**src/rtl/des_dec_key_sched_pkg.sv**
```systemverilog
// Shared DES key-schedule tables (FIPS 46-3) used by the encrypt and decrypt schedulers.
// Table entries are 1-based FIPS bit numbers; bit 1 is the MSB of each vector.
package des_pkg;

  localparam int DES_ROUNDS = 16;

  localparam int PC1 [56] = '{
    57, 49, 41, 33, 25, 17,  9,
     1, 58, 50, 42, 34, 26, 18,
    10,  2, 59, 51, 43, 35, 27,
    19, 11,  3, 60, 52, 44, 36,
    63, 55, 47, 39, 31, 23, 15,
     7, 62, 54, 46, 38, 30, 22,
    14,  6, 61, 53, 45, 37, 29,
    21, 13,  5, 28, 20, 12,  4
  };

  localparam int PC2 [48] = '{
    14, 17, 11, 24,  1,  5,
     3, 28, 15,  6, 21, 10,
    23, 19, 12,  4, 26,  8,
    16,  7, 27, 20, 13,  2,
    41, 52, 31, 37, 47, 55,
    30, 40, 51, 45, 33, 48,
    44, 49, 39, 56, 34, 53,
    46, 42, 50, 36, 29, 32
  };

  // Encrypt-order left-rotation amounts for rounds 1..16.
  localparam int SHIFT [DES_ROUNDS] = '{1, 1, 2, 2, 2, 2, 2, 2, 1, 2, 2, 2, 2, 2, 2, 1};

  typedef enum logic {
    IDLE = 1'b0,
    EMIT = 1'b1
  } sched_state_e;

  // Decrypt step idx undoes the encrypt rotation of round 16-idx.
  function automatic logic rshift_is_one(input logic [3:0] idx);
    return SHIFT[DES_ROUNDS-1-int'(idx)] == 1;
  endfunction

endpackage

```
**src/rtl/des_dec_key_sched_if.sv**
```systemverilog
// Load/handshake bundle between the key scheduler and its requester/consumer.
interface des_dec_key_sched_if;
  logic        start;
  logic [63:0] key;
  logic [47:0] subkey;
  logic        subkey_valid;
  logic        subkey_ready;
  logic [4:0]  round;
  logic        busy;
  logic        done;

  modport master (
    output start, key, subkey_ready,
    input  subkey, subkey_valid, round, busy, done
  );

  modport slave (
    input  start, key, subkey_ready,
    output subkey, subkey_valid, round, busy, done
  );
endinterface

```
**src/rtl/des_dec_key_sched_pc2.sv**
```systemverilog
// PC-2 permutation: 56-bit {C,D} to 48-bit subkey, pure wiring.
module des_pc2
  import des_pkg::*;
(
  input  logic [55:0] cd,
  output logic [47:0] k
);

  for (genvar i = 0; i < 48; i++) begin : g_bit
    assign k[47-i] = cd[56-PC2[i]];
  end

endmodule

```
**src/rtl/des_dec_key_sched.sv**
```systemverilog
// Iterative DES decryption key scheduler: emits K16..K1, one per valid/ready transfer.
module des_dec_key_sched
  import des_pkg::*;
(
  input  logic                clk,
  input  logic                rst_n,
  des_dec_key_sched_if.slave  bus
);

  logic [55:0]  key_pc1;
  sched_state_e state_q, state_d;
  logic [27:0]  c_q, c_d, d_q, d_d;
  logic [3:0]   idx_q, idx_d;
  logic         done_q, done_d;

  for (genvar i = 0; i < 56; i++) begin : g_pc1
    assign key_pc1[55-i] = bus.key[64-PC1[i]];
  end

  // C16/D16 equal C0/D0, so the loaded PC-1 value already yields K16.
  always_comb begin
    state_d = state_q;
    c_d     = c_q;
    d_d     = d_q;
    idx_d   = idx_q;
    done_d  = 1'b0;
    case (state_q)
      IDLE: begin
        if (bus.start) begin
          c_d     = key_pc1[55:28];
          d_d     = key_pc1[27:0];
          idx_d   = 4'd0;
          state_d = EMIT;
        end
      end
      EMIT: begin
        if (bus.subkey_ready) begin
          if (idx_q == 4'd15) begin
            state_d = IDLE;
            done_d  = 1'b1;
          end else begin
            if (rshift_is_one(idx_q)) begin
              c_d = {c_q[0], c_q[27:1]};
              d_d = {d_q[0], d_q[27:1]};
            end else begin
              c_d = {c_q[1:0], c_q[27:2]};
              d_d = {d_q[1:0], d_q[27:2]};
            end
            idx_d = idx_q + 4'd1;
          end
        end
      end
      default: state_d = IDLE;
    endcase
  end

  always_ff @(posedge clk or negedge rst_n) begin
    if (!rst_n) begin
      state_q <= IDLE;
      c_q     <= '0;
      d_q     <= '0;
      idx_q   <= '0;
      done_q  <= 1'b0;
    end else begin
      state_q <= state_d;
      c_q     <= c_d;
      d_q     <= d_d;
      idx_q   <= idx_d;
      done_q  <= done_d;
    end
  end

  des_pc2 u_pc2 (
    .cd ({c_q, d_q}),
    .k  (bus.subkey)
  );

  assign bus.subkey_valid = (state_q == EMIT);
  assign bus.busy         = (state_q == EMIT);
  assign bus.done         = done_q;
  assign bus.round        = (state_q == EMIT) ? (5'd16 - {1'b0, idx_q}) : 5'd0;

endmodule

```
**src/flat_wrapper.sv**
```systemverilog
// flat-port wrapper written by rule: the top's interface ports become plain ports
module des_dec_key_sched_flat import des_pkg::*;
  (clk, rst_n, bus_start, bus_key, bus_subkey_ready, bus_subkey, bus_subkey_valid, bus_round, bus_busy, bus_done);
  des_dec_key_sched_if bus_i ();
  input  logic clk;
  input  logic rst_n;
  input wire logic [$bits(bus_i.start)-1:0] bus_start;
  input wire logic [$bits(bus_i.key)-1:0] bus_key;
  input wire logic [$bits(bus_i.subkey_ready)-1:0] bus_subkey_ready;
  output wire logic [$bits(bus_i.subkey)-1:0] bus_subkey;
  output wire logic [$bits(bus_i.subkey_valid)-1:0] bus_subkey_valid;
  output wire logic [$bits(bus_i.round)-1:0] bus_round;
  output wire logic [$bits(bus_i.busy)-1:0] bus_busy;
  output wire logic [$bits(bus_i.done)-1:0] bus_done;
  assign bus_i.start = bus_start;
  assign bus_i.key = bus_key;
  assign bus_i.subkey_ready = bus_subkey_ready;
  assign bus_subkey = bus_i.subkey;
  assign bus_subkey_valid = bus_i.subkey_valid;
  assign bus_round = bus_i.round;
  assign bus_busy = bus_i.busy;
  assign bus_done = bus_i.done;
  des_dec_key_sched u_core (.clk(clk), .rst_n(rst_n), .bus(bus_i));
endmodule
```
**config.mk**
```make
export PLATFORM = asap7
export DESIGN_NAME = des_dec_key_sched_flat
export DESIGN_NICKNAME = d
export VERILOG_FILES = /design/src/rtl/des_dec_key_sched_pkg.sv /design/src/rtl/des_dec_key_sched_if.sv /design/src/rtl/des_dec_key_sched_pc2.sv /design/src/rtl/des_dec_key_sched.sv /design/src/flat_wrapper.sv
export SDC_FILE = /design/constraint.sdc
export NUM_CORES = 1
export LEC_CHECK = 0
export ABC_AREA = 0
export BUFFER_PORTS_ARGS = -buffer_cell BUFx3_ASAP7_75t_R
export CAP_MARGIN = 10
export CORE_ASPECT_RATIO = 0.7
export CORE_MARGIN = 0.5
export CORE_UTILIZATION = 55
export CORNER = TC
export CTS_CLUSTER_SIZE = 24
export DETAILED_ROUTE_END_ITERATION = 12
export PLACE_DENSITY_LB_ADDON = 0.2
export SYNTH_ARGS = -nofsm -noshare
export SYNTH_HDL_FRONTEND = slang
export SYNTH_HIERARCHICAL = 1
export SYNTH_MINIMUM_KEEP_SIZE = 0
export SYNTH_SLANG_ARGS = --single-unit
```
**constraint.sdc**
```tcl
# times in ps, capacitances in fF
create_clock -name clk -period 350 [get_ports clk]
set_input_delay 35 -clock clk [delete_from_list [all_inputs] [get_ports clk]]
set_output_delay 35 -clock clk [all_outputs]
set_load 0.5 [all_outputs]
```
**asap7_excerpts/config.mk**
```make
# Excerpt of asap7/config.mk
# A value set with ?= is a default, which the design's own settings replace.
export DONT_USE_CELLS          = *x1p*_ASAP7* *xp*_ASAP7*
export DONT_USE_CELLS          += SDF* ICG*
export MIN_ROUTING_LAYER       ?= M2
export MIN_CLK_ROUTING_LAYER   ?= M4
export MAX_ROUTING_LAYER       ?= M7
```
**asap7_excerpts/tech.lef**
```lef
# Excerpt of asap7/lef/asap7_tech_1x_201209.lef
LAYER M1
  TYPE ROUTING ;
  DIRECTION VERTICAL ;
  PITCH 0.036 ;
  WIDTH 0.018 ;
END M1
LAYER M2
  TYPE ROUTING ;
  DIRECTION HORIZONTAL ;
  WIDTH 0.018 ;
  PITCH 0.045 0.036 ;
END M2
LAYER M3
  TYPE ROUTING ;
  DIRECTION VERTICAL ;
  PITCH 0.036 ;
  WIDTH 0.018 ;
END M3
LAYER M4
  TYPE ROUTING ;
  DIRECTION HORIZONTAL ;
  PITCH 0.048 ;
  WIDTH 0.024 ;
END M4
LAYER M5
  TYPE ROUTING ;
  DIRECTION VERTICAL ;
  PITCH 0.048 ;
  WIDTH 0.024 ;
END M5
LAYER M6
  TYPE ROUTING ;
  DIRECTION HORIZONTAL ;
  PITCH 0.064 ;
  WIDTH 0.032 ;
END M6
LAYER M7
  TYPE ROUTING ;
  DIRECTION VERTICAL ;
  PITCH 0.064 ;
  WIDTH 0.032 ;
  TYPE ROUTING ;
  DIRECTION VERTICAL ;
END M7
# Excerpt of asap7/lef/asap7sc7p5t_28_R_1x_220121a.lef
SITE asap7sc7p5t
  CLASS CORE ;
  SIZE 0.054 BY 0.270 ;
END asap7sc7p5t
```
**asap7_excerpts/setRC.tcl**
```tcl
# Excerpt of asap7/setRC.tcl
# Resistance in kohm and capacitance in fF, per um of wire. Final timing uses extracted values instead.
set_layer_rc -layer M2 -resistance 4.62311E-02 -capacitance 1.84542E-01
set_layer_rc -layer M3 -resistance 3.63251E-02 -capacitance 1.53955E-01
set_layer_rc -layer M4 -resistance 2.03083E-02 -capacitance 1.89434E-01
set_layer_rc -layer M5 -resistance 1.93005E-02 -capacitance 1.71593E-01
set_layer_rc -layer M6 -resistance 1.18619E-02 -capacitance 1.76146E-01
set_layer_rc -layer M7 -resistance 1.25311E-02 -capacitance 1.47030E-01
set_wire_rc -signal -resistance 3.23151E-02 -capacitance 1.73323E-01
set_wire_rc -clock -resistance 5.13971E-02 -capacitance 1.44549E-01
```
**asap7_excerpts/cells.lib**
```liberty
/* Parts of the Liberty data used for synthesis and timing (excerpt, values as in the source).
   Cells: for some kinds of gate, the type with the most total area after synthesis of the first
   run. Some cells of the worst setup path after synthesis of the first run are included. Some of
   that path's arcs have their delay table, in full. Where several tables fit an arc's edges, the
   slowest sets its delay; tables that set no delay on this path are left out. Further tables are
   examples, with their first few index points only. Units and nominal conditions, the same in each
   file, are given once. Other cells, attributes and tables are omitted. */
/* asap7/lib/NLDM/asap7sc7p5t_AO_RVT_TT_nldm_211120.lib.gz */
library (asap7sc7p5t_AO_RVT_TT_nldm_211120) {
  delay_model : table_lookup;
  capacitive_load_unit (1,ff);
  leakage_power_unit : "1pW";
  time_unit : "1ps";
  voltage_unit : "1V";
  nom_temperature : 25;
  nom_voltage : 0.7;
  operating_conditions (PVT_0P7V_25C) {
    process : 1;
    temperature : 25;
    voltage : 0.7;
  }
  cell (AO221x1_ASAP7_75t_R) {
    area : 0.1458;
    leakage_power () {
      value : 116.07;
    }
    pin (Y) {
      direction : output;
      function : "(A1 * A2) + (B1 * B2) + (C)";
    }
    pin (A1) {
      direction : input;
      capacitance : 0.47191;
    }
    pin (A2) {
      direction : input;
      capacitance : 0.437606;
    }
    pin (B1) {
      direction : input;
      capacitance : 0.517836;
    }
    pin (B2) {
      direction : input;
      capacitance : 0.484954;
    }
    pin (C) {
      direction : input;
      capacitance : 0.481658;
    }
  }
}
/* asap7/lib/NLDM/asap7sc7p5t_INVBUF_RVT_TT_nldm_220122.lib.gz */
library (asap7sc7p5t_INVBUF_RVT_TT_nldm_211120) {
  lu_table_template (delay_template_7x7_x1) {
    variable_1 : input_net_transition;
    variable_2 : total_output_net_capacitance;
  }
  power_lut_template (power_template_7x7_x1) {
    variable_1 : input_transition_time;
    variable_2 : total_output_net_capacitance;
  }
  cell (BUFx2_ASAP7_75t_R) {
    area : 0.0729;
    leakage_power () {
      value : 136.426;
    }
    pin (Y) {
      direction : output;
      function : "A";
      internal_power () {
        related_pin : "A";
        rise_power (power_template_7x7_x1) {
          index_1 ("5, 10");
          index_2 ("1.44, 2.88, 5.76");
          values ( \
            "0.173793, 0.182104, 0.189609", \
            "0.170148, 0.177769, 0.186268" \
          );
        }
      }
    }
    pin (A) {
      direction : input;
      capacitance : 0.534279;
    }
  }
  cell (BUFx6f_ASAP7_75t_R) {
    area : 0.1458;
    pin (Y) {
      direction : output;
      function : "A";
      timing () {
        related_pin : "A";
        timing_sense : positive_unate;
        timing_type : combinational;
        cell_rise (delay_template_7x7_x1) {
          index_1 ("5, 10, 20, 40, 80, 160, 320");
          index_2 ("2.88, 5.76, 11.52, 23.04, 46.08, 92.16, 184.32");
          values ( \
            "14.6889, 17.1104, 21.3629, 29.3102, 44.8283, 75.684, 137.297", \
            "16.4199, 18.8364, 23.095, 31.0416, 46.5694, 77.4367, 139.047", \
            "19.7255, 22.1322, 26.3731, 34.3126, 49.7557, 80.5637, 142.182", \
            "24.7103, 27.1907, 31.4782, 39.4574, 54.9336, 85.8037, 147.427", \
            "31.5073, 34.1041, 38.4662, 46.4557, 61.9693, 92.7839, 154.335", \
            "40.4254, 43.3018, 47.886, 55.9021, 71.342, 102.21, 164.215", \
            "51.7087, 55.0676, 60.1395, 68.4044, 83.7605, 114.497, 176.085" \
          );
        }
      }
    }
    pin (A) {
      direction : input;
      capacitance : 1.20287;
    }
  }
}
/* asap7/lib/NLDM/asap7sc7p5t_OA_RVT_TT_nldm_211120.lib.gz */
library (asap7sc7p5t_OA_RVT_TT_nldm_211120) {
  lu_table_template (delay_template_7x7_x1) {
    variable_1 : input_net_transition;
    variable_2 : total_output_net_capacitance;
  }
  cell (OA211x2_ASAP7_75t_R) {
    area : 0.11664;
    pin (Y) {
      direction : output;
      function : "(A1 * B * C) + (A2 * B * C)";
      timing () {
        related_pin : "B";
        timing_sense : positive_unate;
        timing_type : combinational;
        when : "(A1 * A2 * C)";
        cell_fall (delay_template_7x7_x1) {
          index_1 ("5, 10, 20, 40, 80, 160, 320");
          index_2 ("1.44, 2.88, 5.76, 11.52, 23.04, 46.08, 92.16");
          values ( \
            "35.09, 39.0991, 45.5272, 56.2338, 75.6081, 113.393, 188.486", \
            "36.8354, 40.8781, 47.2683, 57.9714, 77.4708, 115.231, 190.341", \
            "40.1358, 44.159, 50.5925, 61.3056, 80.8182, 118.601, 193.693", \
            "47.7278, 51.6978, 58.1822, 68.9126, 88.4301, 126.244, 201.343", \
            "61.6576, 65.7377, 72.195, 82.9658, 102.491, 140.269, 215.308", \
            "82.877, 87.5061, 94.5731, 105.796, 125.486, 163.275, 238.28", \
            "113.474, 118.779, 126.622, 138.773, 158.961, 196.839, 271.905" \
          );
        }
      }
    }
    pin (A1) {
      direction : input;
      capacitance : 0.488092;
    }
    pin (A2) {
      direction : input;
      capacitance : 0.516908;
    }
    pin (B) {
      direction : input;
      capacitance : 0.393812;
    }
    pin (C) {
      direction : input;
      capacitance : 0.404454;
    }
  }
  cell (OAI22x1_ASAP7_75t_R) {
    area : 0.1458;
    leakage_power () {
      value : 175.944;
    }
    pin (Y) {
      direction : output;
      function : "(!A1 * !A2) + (!B1 * !B2)";
    }
    pin (A1) {
      direction : input;
      capacitance : 1.07027;
    }
    pin (A2) {
      direction : input;
      capacitance : 1.2082;
    }
    pin (B1) {
      direction : input;
      capacitance : 0.978748;
    }
    pin (B2) {
      direction : input;
      capacitance : 1.12179;
    }
  }
}
/* asap7/lib/NLDM/asap7sc7p5t_SEQ_RVT_TT_nldm_220123.lib */
library (asap7sc7p5t_SEQ_RVT_TT_nldm_220123) {
  lu_table_template (delay_template_7x7) {
    variable_1 : input_net_transition;
    variable_2 : total_output_net_capacitance;
  }
  power_lut_template (passive_power_template_7x1) {
    variable_1 : input_transition_time;
  }
  cell (DFFASRHQNx1_ASAP7_75t_R) {
    area : 0.37908;
    leakage_power () {
      value : 288.555;
    }
    pin (QN) {
      direction : output;
      function : "IQN";
      timing () {
        related_pin : "CLK";
        timing_sense : non_unate;
        timing_type : rising_edge;
        cell_rise (delay_template_7x7) {
          index_1 ("5, 10, 20, 40, 80, 160, 320");
          index_2 ("0.72, 1.44, 2.88, 5.76, 11.52, 23.04, 46.08");
          values ( \
            "51.286, 56.4726, 65.0016, 79.1087, 103.387, 149.391, 240.437", \
            "53.0107, 58.1956, 66.7304, 80.8384, 105.117, 151.12, 242.151", \
            "56.3661, 61.5683, 70.0939, 84.197, 108.496, 154.343, 245.679", \
            "61.9452, 67.1315, 75.668, 89.7751, 114.05, 160.054, 251.087", \
            "69.8395, 75.034, 83.5705, 97.6775, 121.97, 167.944, 259.157", \
            "80.5917, 85.7686, 94.3048, 108.414, 132.658, 178.637, 269.669", \
            "94.6007, 99.7828, 108.309, 122.414, 146.703, 192.672, 283.54" \
          );
        }
      }
    }
    pin (CLK) {
      direction : input;
      capacitance : 0.462899;
      internal_power () {
        when : "(!D * !RESETN * !SETN * !QN)";
        rise_power (passive_power_template_7x1) {
          index_1 ("5, 10, 20");
          values ( \
            "0.267014, 0.264108, 0.259228" \
          );
        }
      }
    }
    pin (D) {
      direction : input;
      capacitance : 0.561679;
    }
    pin (RESETN) {
      direction : input;
      capacitance : 0.73979;
    }
    pin (SETN) {
      direction : input;
      capacitance : 1.07945;
    }
    ff (IQN,IQNN) {
      clear : "!SETN";
      clocked_on : "CLK";
      next_state : "!D";
      preset : "!RESETN";
    }
  }
}
```
# Word level (Yosys, flattened, before mapping)
# Memories as Yosys holds them, arrays and structs flattened.
# Index checks and enable logic that the tools add are counted.
# totals
regBits	62
inputBits	68
mem_bits_ro	512
wordCells	42
output_inout_bits	56
n_memories	1
# classes
mux	24
order_cmp	1
bitwise_logic	2
n_addsub	3
eq_ne	5
n_reduce_logical	1
# memory_table
memory	words	word_bits	read_ports	rd_ports_with_merged_regs	wr	line_no	text
(no name shown)	16	32	1	0	0	des_dec_key_sched_pkg.sv:39	return SHIFT[DES_ROUNDS-1-int'(idx)] == 1;
# ops
cell	n
28-bit 2-to-1 mux	8
28-bit case mux with 2 select lines	2
32-bit 2-to-1 mux	2
32-bit by 2-bit == test with 1-bit output (second input constant)	1
32-bit by 5-bit >= comparator with 1-bit output (second input constant)	1
32-bit inverter	1
4-bit 2-to-1 mux	3
4-bit case mux with 2 select lines	1
1-bit 2-to-1 mux	6
2-bit inequality test (second input constant)	3
5-bit 2-to-1 mux	1
4-bit by 4-bit subtractor with 5-bit output (first input constant)	1
5-bit by 4-bit subtractor with 5-bit output (first input constant)	1
4-bit by 1-bit adder with 4-bit output (second input constant)	1
4-bit == test (second input constant)	1
3-bit AND reduction	1
1-bit case mux with 2 select lines	1
1-bit inverter	1

# Logic depth before layout (Yosys ltp)
# Gate-level depths: netlist of the first run.
# logic_depth
word_depth	10
depth_mapped	7
depth_no_buf	4

# Cells and area by module
# Netlist of the first run, hierarchy kept.
# modules_own_cells
mod	n_inst	cells_per_inst	seq_area_each_um2	area_each_um2
des_dec_key_sched	1	427	23.503	58.874
des_pc2	1	48	0.000	3.499

# Least setup slack after synthesis of the first run
# No wires, ideal clock.
# synth_timing
path_type	register -> register
from	reg u_core.idx_q[0]
to	reg u_core.d_q[21]
setup_slack_ps	77.6
required_ps	322.8
period_less_slack_ps	272.4
setup_ps	27.2
stages_incl_launch_ff	8
t_arrival_ps	245.2
path_buffers	3
cell_sequence	DFFASRHQNx1 > BUFx6f > AOI211x1 > BUFx6f > BUFx6f > OR3x1 > OA211x2 > OAI22x1
# synth_between
elab_chain_cells	10
word_cells_on_any_way	14
cone_classes	1 x add/sub; 1 x order compare; 3 x eq/ne; 6 x mux; 1 x bitwise; 1 x reduce/logical; 1 x memory
# synth_rtl
item	line_no	text
start: declaration	des_dec_key_sched.sv:13	logic [3:0] idx_q, idx_d;
start signal: assignment	des_dec_key_sched.sv:68	idx_q <= idx_d;
4-bit by 4-bit subtractor with 5-bit output	des_dec_key_sched_pkg.sv:39	
32-bit inverter (implied by the code)	des_dec_key_sched_pkg.sv:39	
32-bit by 5-bit >= comparator with 1-bit output (implied by the code) / memory read 16 x 32 bit (equally long branches)	--	
32-bit 2-to-1 mux (implied by the code) (2 in series)	des_dec_key_sched_pkg.sv:39	
32-bit by 2-bit == test with 1-bit output	des_dec_key_sched_pkg.sv:39	
28-bit 2-to-1 mux	des_dec_key_sched.sv:42	if (rshift_is_one(idx_q)) begin
28-bit 2-to-1 mux	des_dec_key_sched.sv:38	if (idx_q == 4'd15) begin
28-bit 2-to-1 mux	des_dec_key_sched.sv:37	if (bus.subkey_ready) begin
28-bit case mux with 2 select lines	des_dec_key_sched.sv:27	case (state_q)
end signal: assignment	des_dec_key_sched.sv:61	d_q <= '0;
end signal: assignment	des_dec_key_sched.sv:67	d_q <= d_d;
end: declaration	des_dec_key_sched.sv:12	logic [27:0] c_q, c_d, d_q, d_d;
# Parallel ways exist; a longest one is shown, timed or not. The select of a mux whose other input is x is not followed.
# A chain may end at the register's enable or synchronous reset.

# Final worst setup path of the first run
# layout_timing
from	reg u_core.state_q (netlist: u_core/bus.busy)
to	out bus_subkey_valid
# layout_rtl
item	line_no	text
start: declaration	des_dec_key_sched.sv:11	sched_state_e state_q, state_d;
start signal: assignment	des_dec_key_sched.sv:65	state_q <= state_d;
end: declaration	flat_wrapper.sv:11	output wire logic [$bits(bus_i.subkey_valid)-1:0] bus_subkey_valid;
# No word-level cell between the ends.

# Cells and area after synthesis of the first run, for the excerpt's cell types
# synth_cell_usage
cell_type	n	area_um2
DFFASRHQNx1	62	23.503
BUFx2	81	5.905
OAI22x1	36	5.249
OA211x2	35	4.082
AO221x1	21	3.062
BUFx6f	7	1.021
other types (20)	233	19.552
total	475	62.373

# Slew, load and delay along the worst setup path after synthesis of the first run
# No wires, ideal clock.
# synth_launch
path_type	register -> register
launch_clk_at_ps	0.0
# synth_path_arcs
cell_type	pins	edges	in_slew_ps	fanout	load_cap_fF	arc_delay_ps
DFFASRHQNx1	CLK->QN	rise->rise	0.0	2	1.75	56.6
BUFx6f	A->Y	rise->rise	29.2	10	8.05	26.1
AOI211x1	A2->Y	rise->fall	16.5	3	2.75	30.3
BUFx6f	A->Y	fall->fall	48.1	10	8.32	33.1
BUFx6f	A->Y	fall->fall	15.4	10	5.69	21.8
OR3x1	C->Y	fall->fall	11.2	1	0.39	27.7
OA211x2	B->Y	fall->fall	10.4	1	0.98	35.7
OAI22x1	B1->Y	fall->rise	14.0	1	0.56	13.9
# synth_path_end
t_arrival_ps	245.2
required_ps	322.8
setup_slack_ps	77.6

==> results of run 1 <==
==> per-stage QoR <==
step                      cell area [µm²]  instances
after floorplan                      64.9        532
final                                75.0        679
after global placement               70.7        629
after CTS                            75.0        679
after global routing                 75.0        679
after detailed placement             70.7        629
==> power by group <==
group	leakage [nW]	switching [mW]	internal, mW
clock network	2.17	0.0725	0.0895
registers	9.74	0.0731	0.284
logic	45.1	0.343	0.379
total	57.0	0.489	0.752
==> worst paths after layout <==
| check | startpoint | end | slack [ps] | depth (start not counted) |
|---|---|---|---|---|
| min in group clk | bus_subkey_ready | u_core/bus.done$_DFF_PN0_ | 5 | 2 |
| setup reg to reg | u_core/bus.busy$_DFF_PN0_ | u_core/d_q[4]$_DFFE_PN0P_ | 51 | 4 |
| max in group asynchronous | rst_n | u_core/d_q[12]$_DFFE_PN0P_ | 299 | 1 |
| setup / recovery | u_core/bus.busy$_DFF_PN0_ | bus_subkey_valid | 33 | 3 |
| hold / removal | rst_n | u_core/c_q[12]$_DFFE_PN0P_ | -2 | 1 |
| hold reg to reg | u_core/d_q[21]$_DFFE_PN0P_ | u_core/d_q[21]$_DFFE_PN0P_ | 58 | 1 |
==> per-layer routing <==
layer	vias up	share of wire, %	routed length (µm)	track usage, %
M1	1844	-	-	-
M2	2758	36	482	30.0
M3	435	48	638	22.9
M4	78	13	171	4.09
M5	0	3.7	49	3.37
M6	0	0	0	0
M7	-	0	0	0
==> cells in the final DEF, fill, tap and decap left out <==
cell type      n
AO21x1        24
XNOR2x2        1
AND4x1         2
INVx2          1
BUFx8          4
AND2x2         3
OR3x1         35
DFFASRHQNx1   62
AO32x1         1
AOI211x1       1
OAI22x1       36
OAI21x1       12
XOR2x2         1
TIEHIx1       62
AND5x1         1
BUFx6f         5
OA211x2       35
NOR2x1         6
NAND2x1        1
BUFx3        124
BUFx4          9
INVx1         56
AO31x2         1
OR4x1          1
AOI21x1       25
AND3x1        26
OA21x2        22
AO221x1       21
BUFx2         37
==> registers in the layout (all words and copies together) (netlist names) <==
name,cells
u_core/c_q,28
u_core/d_q,28
u_core/bus.busy,1
u_core/idx_q,4
u_core/bus.done,1
==> what timing repair did <==
action	in CTS	in global routing
hold buffers	35	0
endpoints found under the hold margin	35	0
setup buffers	0	0
==> final cells by class <==
| type | instances | share of cell area (%) |
|---|---|---|
| Multi-Input combinational cell | 255 | 38.0 |
| Sequential cell | 62 | 31.3 |
| Timing Repair Buffer | 164 | 18.8 |
| Tie cell | 62 | 3.62 |
| Inverter | 57 | 3.34 |
| Tap cell | 64 | 2.49 |
| Clock buffer | 15 | 2.35 |
==> critical path: cells and delay by family, from the launching register on <==
| family | cells | cell delay [ps] |
|---|---|---|
| buffers and inverters | 3 | 133 |
| flip-flops | 1 | 73 |
==> flow_metrics.py, run 1 <==
metrics = {
    "setup_path": {
        "path_class": "reg -> out",
        "start_kind": "register",
        "cp_cell_sequence": "INVx2 > BUFx3 > BUFx3",
        "end_kind": "output pin",
        "crit_path_max_incr_delay_ps": 73,
        "cpMaxStageDelayCell": "DFFASRHQNx1",
        "worst_path_most_repeated_cell": "BUFx3",
        "required_ps": 315,
        "crit_fanout": 49,
        "worstPathArrival_ps": 282,
    },
    "power": {
        "fin_total_pwr_mw": 1.24,
        "p_leak_nw": 57.0,
        "ir_drop_uv": 4540,
        "power_density_mw_per_mm2": 16500,
    },
    "floorplanning": {
        "die_y_um": 9.90,
        "core_area_um2": 109,
        "chipWidth_um": 13.7,
        "num_io_pins": 124,
        "rows": 32,
        "dieArea_um2": 136,
        "start_util_pct": 57.0,
    },
    "clock_network": {
        "cts-resized-gates": 0,
        "clk_pin_slew_worst_paths_ps": 20,
        "htreeDepth": 3,
        "cts_inserted_buffers": 9,
        "clk_path_buf_depth": 2,
        "cts_tree": "built",
        "clk_root_buffer_cell": "BUFx4",
        "clkLatencyLatePin_ps": 61,
        "clock_sinks": 62,
    },
    "run_status": {
        "violations": "hold timing",
        "outcome": "complete, but fails checks",
    },
    "layout": {
        "postLayoutCoreUtil_pct": 68.7,
        "n_antenna_cell": 0,
        "multiInputGateArea_um2": 28.5,
        "drive_gt1_share_pct": 39.5,
        "final_nets": 679,
        "fill_cells": 595,
        "synthToLayoutAreaGrowth_pct": 20.6,
        "register_area_um2": 23.5,
    },
    "sta": {
        "drv_slew": 0,
        "setup_viol": 0,
        "rsz0062_at_grt": "no",
        "period_share_pct": 90.7,
        "timing.final.ws_setup_ps": 32.7,
        "final.setup_skew_ps": 3.92,
        "fmax_mhz": 3150,
        "fin_tns_setup_ps": 0,
        "whs_ps": -2.14,
        "fin_crit_ps": 317,
        "tightest_slew_ps": 205,
        "slew_headroom_pct": 35.9,
        "hold_violations": 3,
    },
    "place": {
        "dp_hpwl_um": 862,
        "dp_slack_ps": 43.9,
        "io_buffers": 115,
        "globalplace.congestion": 0.581,
    },
    "min_path": {
        "min_path_type": "in -> async",
    },
    "global_route": {
        "grt_max_degree": 63,
        "grt_pass1_wl_mm": 2.17,
        "grt_pass1_vias": 4617,
        "grt-ovfl-total": 0,
        "track_usage_pct": 12.3,
    },
    "logic_synthesis": {
        "synthCells": 471,
        "yosys_warnings": 34,
        "syn_area_per_cell_um2": 0.132,
        "synth_area_um2": 62.2,
    },
    "detailed_routing": {
        "wl_mm": 1.34,
        "route.detailed.drc": 0,
        "ant_nets": 0,
        "vias_per_cell": 7.53,
        "drtIter0Drc": 145,
        "vias": 5115,
        "wire_per_inst_um": 1.98,
        "dr.pass1.iters": 4,
    },
    "flow_run": {
        "cap_violations": 0,
    },
}
(Power assumes the default switching activity.)
==> inputs of run 2 (changes only) <==
--- a/config.mk
+++ b/config.mk
@@ -14,6 +14,7 @@
 export CORNER = TC
 export CTS_CLUSTER_SIZE = 24
 export DETAILED_ROUTE_END_ITERATION = 12
+export HOLD_SLACK_MARGIN = 8.0
 export PLACE_DENSITY_LB_ADDON = 0.2
 export SYNTH_ARGS = -nofsm -noshare
 export SYNTH_HDL_FRONTEND = slang
==> flow_metrics.py, run 2 (synthesized netlist as in run 1, its figures left out) <==
metrics = {
    "floorplanning": {
        "chipWidth_um": 13.7,
        "start_util_pct": 57.0,
        "num_io_pins": 124,
        "dieArea_um2": 136,
        "die_y_um": 9.90,
        "rows": 32,
        "core_area_um2": 109,
    },
    "sta": {
        "setup_viol": 0,
        "fin_crit_ps": 318,
        "slew_headroom_pct": 34.7,
        "period_share_pct": 90.7,
        "final.setup_skew_ps": 4.00,
        "fin_tns_setup_ps": 0,
        "fmax_mhz": 3150,
        "drv_slew": 0,
        "rsz0062_at_grt": "no",
        "tightest_slew_ps": 209,
        "hold_violations": 0,
        "whs_ps": 10.1,
    },
    "clock_network": {
        "clk_path_buf_depth": 2,
        "clk_root_buffer_cell": "BUFx4",
        "post-cts-setup-buffers": 0,
        "cts-resized-gates": 0,
        "cts_inserted_buffers": 9,
        "htreeDepth": 3,
        "clkLatencyLatePin_ps": 61,
        "cts_tree": "built",
        "clock_sinks": 62,
        "clk_pin_slew_worst_paths_ps": 21,
    },
    "min_path": {
        "hold_depth": 4,
        "min_path_type": "in -> reg",
    },
    "setup_path": {
        "reg2reg_depth": 4,
        "start_kind": "register",
        "worstPathArrival_ps": 283,
        "required_ps": 315,
        "end_kind": "output pin",
        "path_class": "reg -> out",
        "crit_fanout": 49,
    },
    "layout": {
        "n_antenna_cell": 0,
        "synthToLayoutAreaGrowth_pct": 24.5,
        "layout_common_cells": "124 x BUFx3, 70 x BUFx2, 62 x DFFASRHQNx1, 62 x TIEHIx1, 56 x INVx1",
        "layout_commonest_cell": "BUFx3",
        "final_cells": 712,
        "drive_gt1_share_pct": 42.6,
        "reg_top3": "u_core/c_q (28), u_core/d_q (28), u_core/idx_q (4)",
        "final_nets": 712,
    },
    "global_route": {
        "track_usage_pct": 12.5,
        "grt_pass1_wl_mm": 2.21,
        "grt_pass1_vias": 4736,
        "grt-ovfl-total": 0,
        "grt_max_degree": 63,
    },
    "power": {
        "ir_drop_uv": 4570,
        "p_leak_nw": 59.3,
        "power_density_mw_per_mm2": 16100,
    },
    "detailed_routing": {
        "route.detailed.drc": 0,
        "vias": 5208,
        "dr.pass1.iters": 4,
        "wl_mm": 1.38,
        "vias_per_cell": 7.31,
        "wire_per_inst_um": 1.94,
        "drtIter0Drc": 141,
        "ant_nets": 0,
    },
    "run_status": {
        "outcome": "completed",
    },
    "flow_run": {
        "cap_violations": 0,
    },
    "place": {
        "globalplace.congestion": 0.581,
        "io_buffers": 115,
        "dp_hpwl_um": 862,
        "dp.cells": 629,
    },
}
[run 2: cell types whose count changed in the layout (fill, tap and decap cells not counted), sizes merged]
cell / delta
BUF: +33
[run 2: worst max-delay path, stage by stage (launching register included)]
cell         delay (ps)
DFFASRHQNx1          73
INVx2                31
BUFx3                64
BUFx3                37
[run 2: cell type report]
type,instances,area (µm²)
inverter,57,2.51
fill,595,31.8
tap,64,1.87
timing repair buffer,197,16.5
sequential,62,23.5
tie,62,2.71
clock buffer,15,1.76
multi-input combinational,255,28.5
[run 2: path summary, 6_finish.rpt]
check / endpoint / slack, ps / start
setup / recovery: bus_subkey_valid / 32 / u_core/bus.busy$_DFF_PN0_
hold / removal: u_core/c_q[20]$_DFFE_PN0P_ / 10 / bus_key[63]
setup reg to reg: u_core/d_q[4]$_DFFE_PN0P_ / 47 / u_core/bus.busy$_DFF_PN0_
hold reg to reg: u_core/d_q[21]$_DFFE_PN0P_ / 57 / u_core/d_q[21]$_DFFE_PN0P_
max in group asynchronous: u_core/d_q[7]$_DFFE_PN0P_ / 282 / rst_n
min in group asynchronous: u_core/c_q[11]$_DFFE_PN0P_ / 15 / rst_n
[run 2: per-stage QoR]
step / cell area [µm²] / worst slack, ps / utilization, % / total power [mW]
after global placement: 70.7 / 46.9 / 64.8 / 1.06
after CTS: 76.7 / 37.7 / 70.2 / 1.24
after global routing: 77.4 / 23.8 / 70.9 / 1.29
after detailed placement: 70.7 / 43.9 / 64.8 / 1.07
after floorplan: 64.9 / 77.6 / - / 0.978
final: 77.4 / 32.5 / 70.9 / 1.25
[run 2: timing repair]
item | in CTS | in global routing
endpoints found under the setup margin | 0 | 0
hold buffers | 58 | 10
hold endpoints to repair | 73 | 10
[run 2: per-layer routing]
layer  global-route usage, %  wire length, µm
M2                      30.1              485
M3                      23.9              672
M4                      4.03              172
M5                      3.40               47
M6                         0                0
M7                         0                0
[run 2: report_power, final]
group          switching (mW)  internal (mW)  leakage, nW
registers              0.0731          0.284         9.74
logic                   0.346          0.384         47.4
clock network          0.0719         0.0895         2.17
total                   0.491          0.757         59.3
==> inputs of run 3 (changes only) <==
--- a/config.mk
+++ b/config.mk
@@ -6,11 +6,12 @@
 export NUM_CORES = 1
 export LEC_CHECK = 0
 export ABC_AREA = 0
+export ABC_CLOCK_PERIOD_IN_PS = 350
 export BUFFER_PORTS_ARGS = -buffer_cell BUFx3_ASAP7_75t_R
 export CAP_MARGIN = 10
 export CORE_ASPECT_RATIO = 0.7
 export CORE_MARGIN = 0.5
-export CORE_UTILIZATION = 55
+export CORE_UTILIZATION = 30
 export CORNER = TC
 export CTS_CLUSTER_SIZE = 24
 export DETAILED_ROUTE_END_ITERATION = 12
==> flow_metrics.py, run 3 (synthesized netlist as in run 1, its figures left out) <==
metrics = {
    "run_status": {
        "outcome": "completed",
    },
    "power": {
        "p_leak_nw": 60.1,
        "netSwitchingFraction_pct": 39.5,
        "seq_power_share_pct": 28.6,
        "combPwrFrac_pct": 58.7,
        "p_int_uw": 753,
        "p_clk_share_pct": 12.6,
        "ir_drop_uv": 4170,
        "p_switching_uw": 492,
        "power_density_mw_per_mm2": 15800,
    },
    "detailed_routing": {
        "wl_m2_um": 624,
        "wl_mm": 1.50,
        "dr_wl_m3_um": 673,
        "vias": 5172,
        "drtIter0Drc": 204,
        "route.detailed.drc": 0,
        "vias_per_cell": 6.90,
        "dr.pass1.iters": 4,
        "ant_nets": 0,
        "wl_m4_um": 149,
        "wire_per_inst_um": 2.00,
    },
    "sta": {
        "rsz0062_at_grt": "no",
        "period_share_pct": 88.3,
        "setup_viol": 0,
        "fin_tns_setup_ps": 0,
        "final.setup_skew_ps": 3.71,
        "fin_crit_ps": 309,
        "drv_slew": 0,
        "slew_headroom_pct": 33.5,
        "hold_violations": 0,
        "fmax_mhz": 3230,
        "tightest_slew_ps": 213,
    },
    "clock_network": {
        "post-cts-setup-buffers": 0,
        "cts_tree": "built",
        "htreeDepth": 3,
        "clk_root_buffer_cell": "BUFx4",
        "cts_inserted_buffers": 9,
        "hold_buffers": 74,
        "clk_path_buf_depth": 2,
        "clock_sinks": 62,
        "cts-resized-gates": 0,
        "clkLatencyLatePin_ps": 62,
        "clk_pin_slew_worst_paths_ps": 21,
    },
    "place": {
        "io_buffers": 115,
        "placed_area_um2": 71.3,
        "globalplace.congestion": 0.516,
        "dp_hpwl_um": 960,
    },
    "setup_path": {
        "crit_fanout": 8,
        "path_class": "reg -> out",
        "end_kind": "output pin",
        "worstPathArrival_ps": 274,
        "reg2reg_to": "u_core/c_q[6]$_DFFE_PN0P_",
        "reg2reg_depth": 5,
        "r2r_start": "u_core/idx_q[2]$_DFFE_PN0P_",
        "rrSetupSlack_ps": 47,
        "required_ps": 315,
        "start_kind": "register",
    },
    "layout": {
        "synthToLayoutAreaGrowth_pct": 27.0,
        "layout_common_cells": "126 x BUFx3, 85 x BUFx2, 62 x DFFASRHQNx1, 62 x TIEHIx1, 56 x INVx1",
        "drive_gt1_share_pct": 43.8,
        "layout_commonest_cell": "BUFx3",
        "final_nets": 727,
        "reg_top3": "u_core/c_q (28), u_core/d_q (28), u_core/idx_q (4)",
        "n_antenna_cell": 0,
        "fin_area_um2": 79.0,
    },
    "floorplanning": {
        "rows": 44,
        "start_util_pct": 30.6,
        "die_y_um": 13.0,
        "num_io_pins": 124,
        "dieArea_um2": 238,
        "core_area_um2": 203,
        "chipWidth_um": 18.2,
    },
    "flow_run": {
        "cap_violations": 0,
    },
    "global_route": {
        "track_usage_pct": 7.90,
        "grt_pass1_vias": 4694,
        "grt_max_degree": 63,
        "grt_pass1_wl_mm": 2.34,
        "grt-ovfl-total": 0,
    },
    "min_path": {
        "whs_endpoint": "u_core/c_q[4]$_DFFE_PN0P_",
        "min_path_type": "in -> reg",
        "hold_depth": 4,
        "worstHoldStart": "bus_key[61]",
    },
}
[run 3: changes by cell type in the layout (fill, tap and decap cells not counted), sizes merged]
| cell | before | now |
|---|---|---|
| BUF | 212 | 226 |
[run 3: per-layer routing]
layer	part of all wire, %	up-vias	global-route usage (%)
M7	0	-	0
M6	0	0	0
M5	3.3	0	2.16
M4	9.9	71	2.53
M3	45	332	14.4
M2	42	2830	19.6
M1	-	1939	-
[run 3: worst max path at each step]
stage	startpoint	end	slack, ps	cells after the start
after global placement	u_core/idx_q[2]$_DFFE_PN0P_	u_core/d_q[10]$_DFFE_PN0P_	60	4
final	u_core/idx_q[0]$_DFFE_PN0P_	bus_round[3]	41	5
after floorplan	u_core/idx_q[0]$_DFFE_PN0P_	u_core/d_q[21]$_DFFE_PN0P_	78	7
after detailed placement	u_core/idx_q[2]$_DFFE_PN0P_	u_core/d_q[11]$_DFFE_PN0P_	55	4
after global routing	u_core/idx_q[0]$_DFFE_PN0P_	bus_round[3]	32	5
after CTS	u_core/idx_q[0]$_DFFE_PN0P_	bus_round[3]	40	5
[run 3: critical path: stages, from the launching register on]
cell	delay [ps]
DFFASRHQNx1	71
BUFx3	35
AND3x1	33
XNOR2x2	36
AND2x2	19
BUFx3	17
[run 3: stage by stage]
| step | instances | worst slack (ps) | hold WS, ps | utilization [%] | power (mW) |
|---|---|---|---|---|---|
| finish | 750 | 40.8 | 10.7 | 38.8 | 1.24 |
| global route | 750 | 31.6 | 8.03 | 38.8 | 1.30 |
| CTS | 741 | 39.6 | 8.06 | 38.5 | 1.25 |
| detailed placement | 653 | 55.0 | 58.1 | 35.1 | 1.08 |
| global placement | 653 | 59.8 | 57.5 | 35.1 | 1.08 |
| floorplan | 532 | 77.6 | 13.8 | - | 0.978 |
[run 3: power groups by stage]
| stage | combinational [mW] | sequential [mW] | clock, mW |
|---|---|---|---|
| after floorplan | 0.631 | 0.347 | 0 |
| after global placement | 0.715 | 0.360 | 0 |
| after detailed placement | 0.717 | 0.361 | 0 |
| after CTS | 0.733 | 0.356 | 0.160 |
| after global routing | 0.770 | 0.362 | 0.168 |
| final | 0.731 | 0.356 | 0.157 |
[run 3: area by class of cell]
class | instances | area, µm²
inverter | 57 | 2.51
clock buffer | 14 | 1.65
timing repair buffer | 212 | 17.5
sequential | 62 | 23.5
tap | 88 | 2.57
multi-input combinational | 255 | 28.5
fill | 1059 | 124
tie | 62 | 2.71
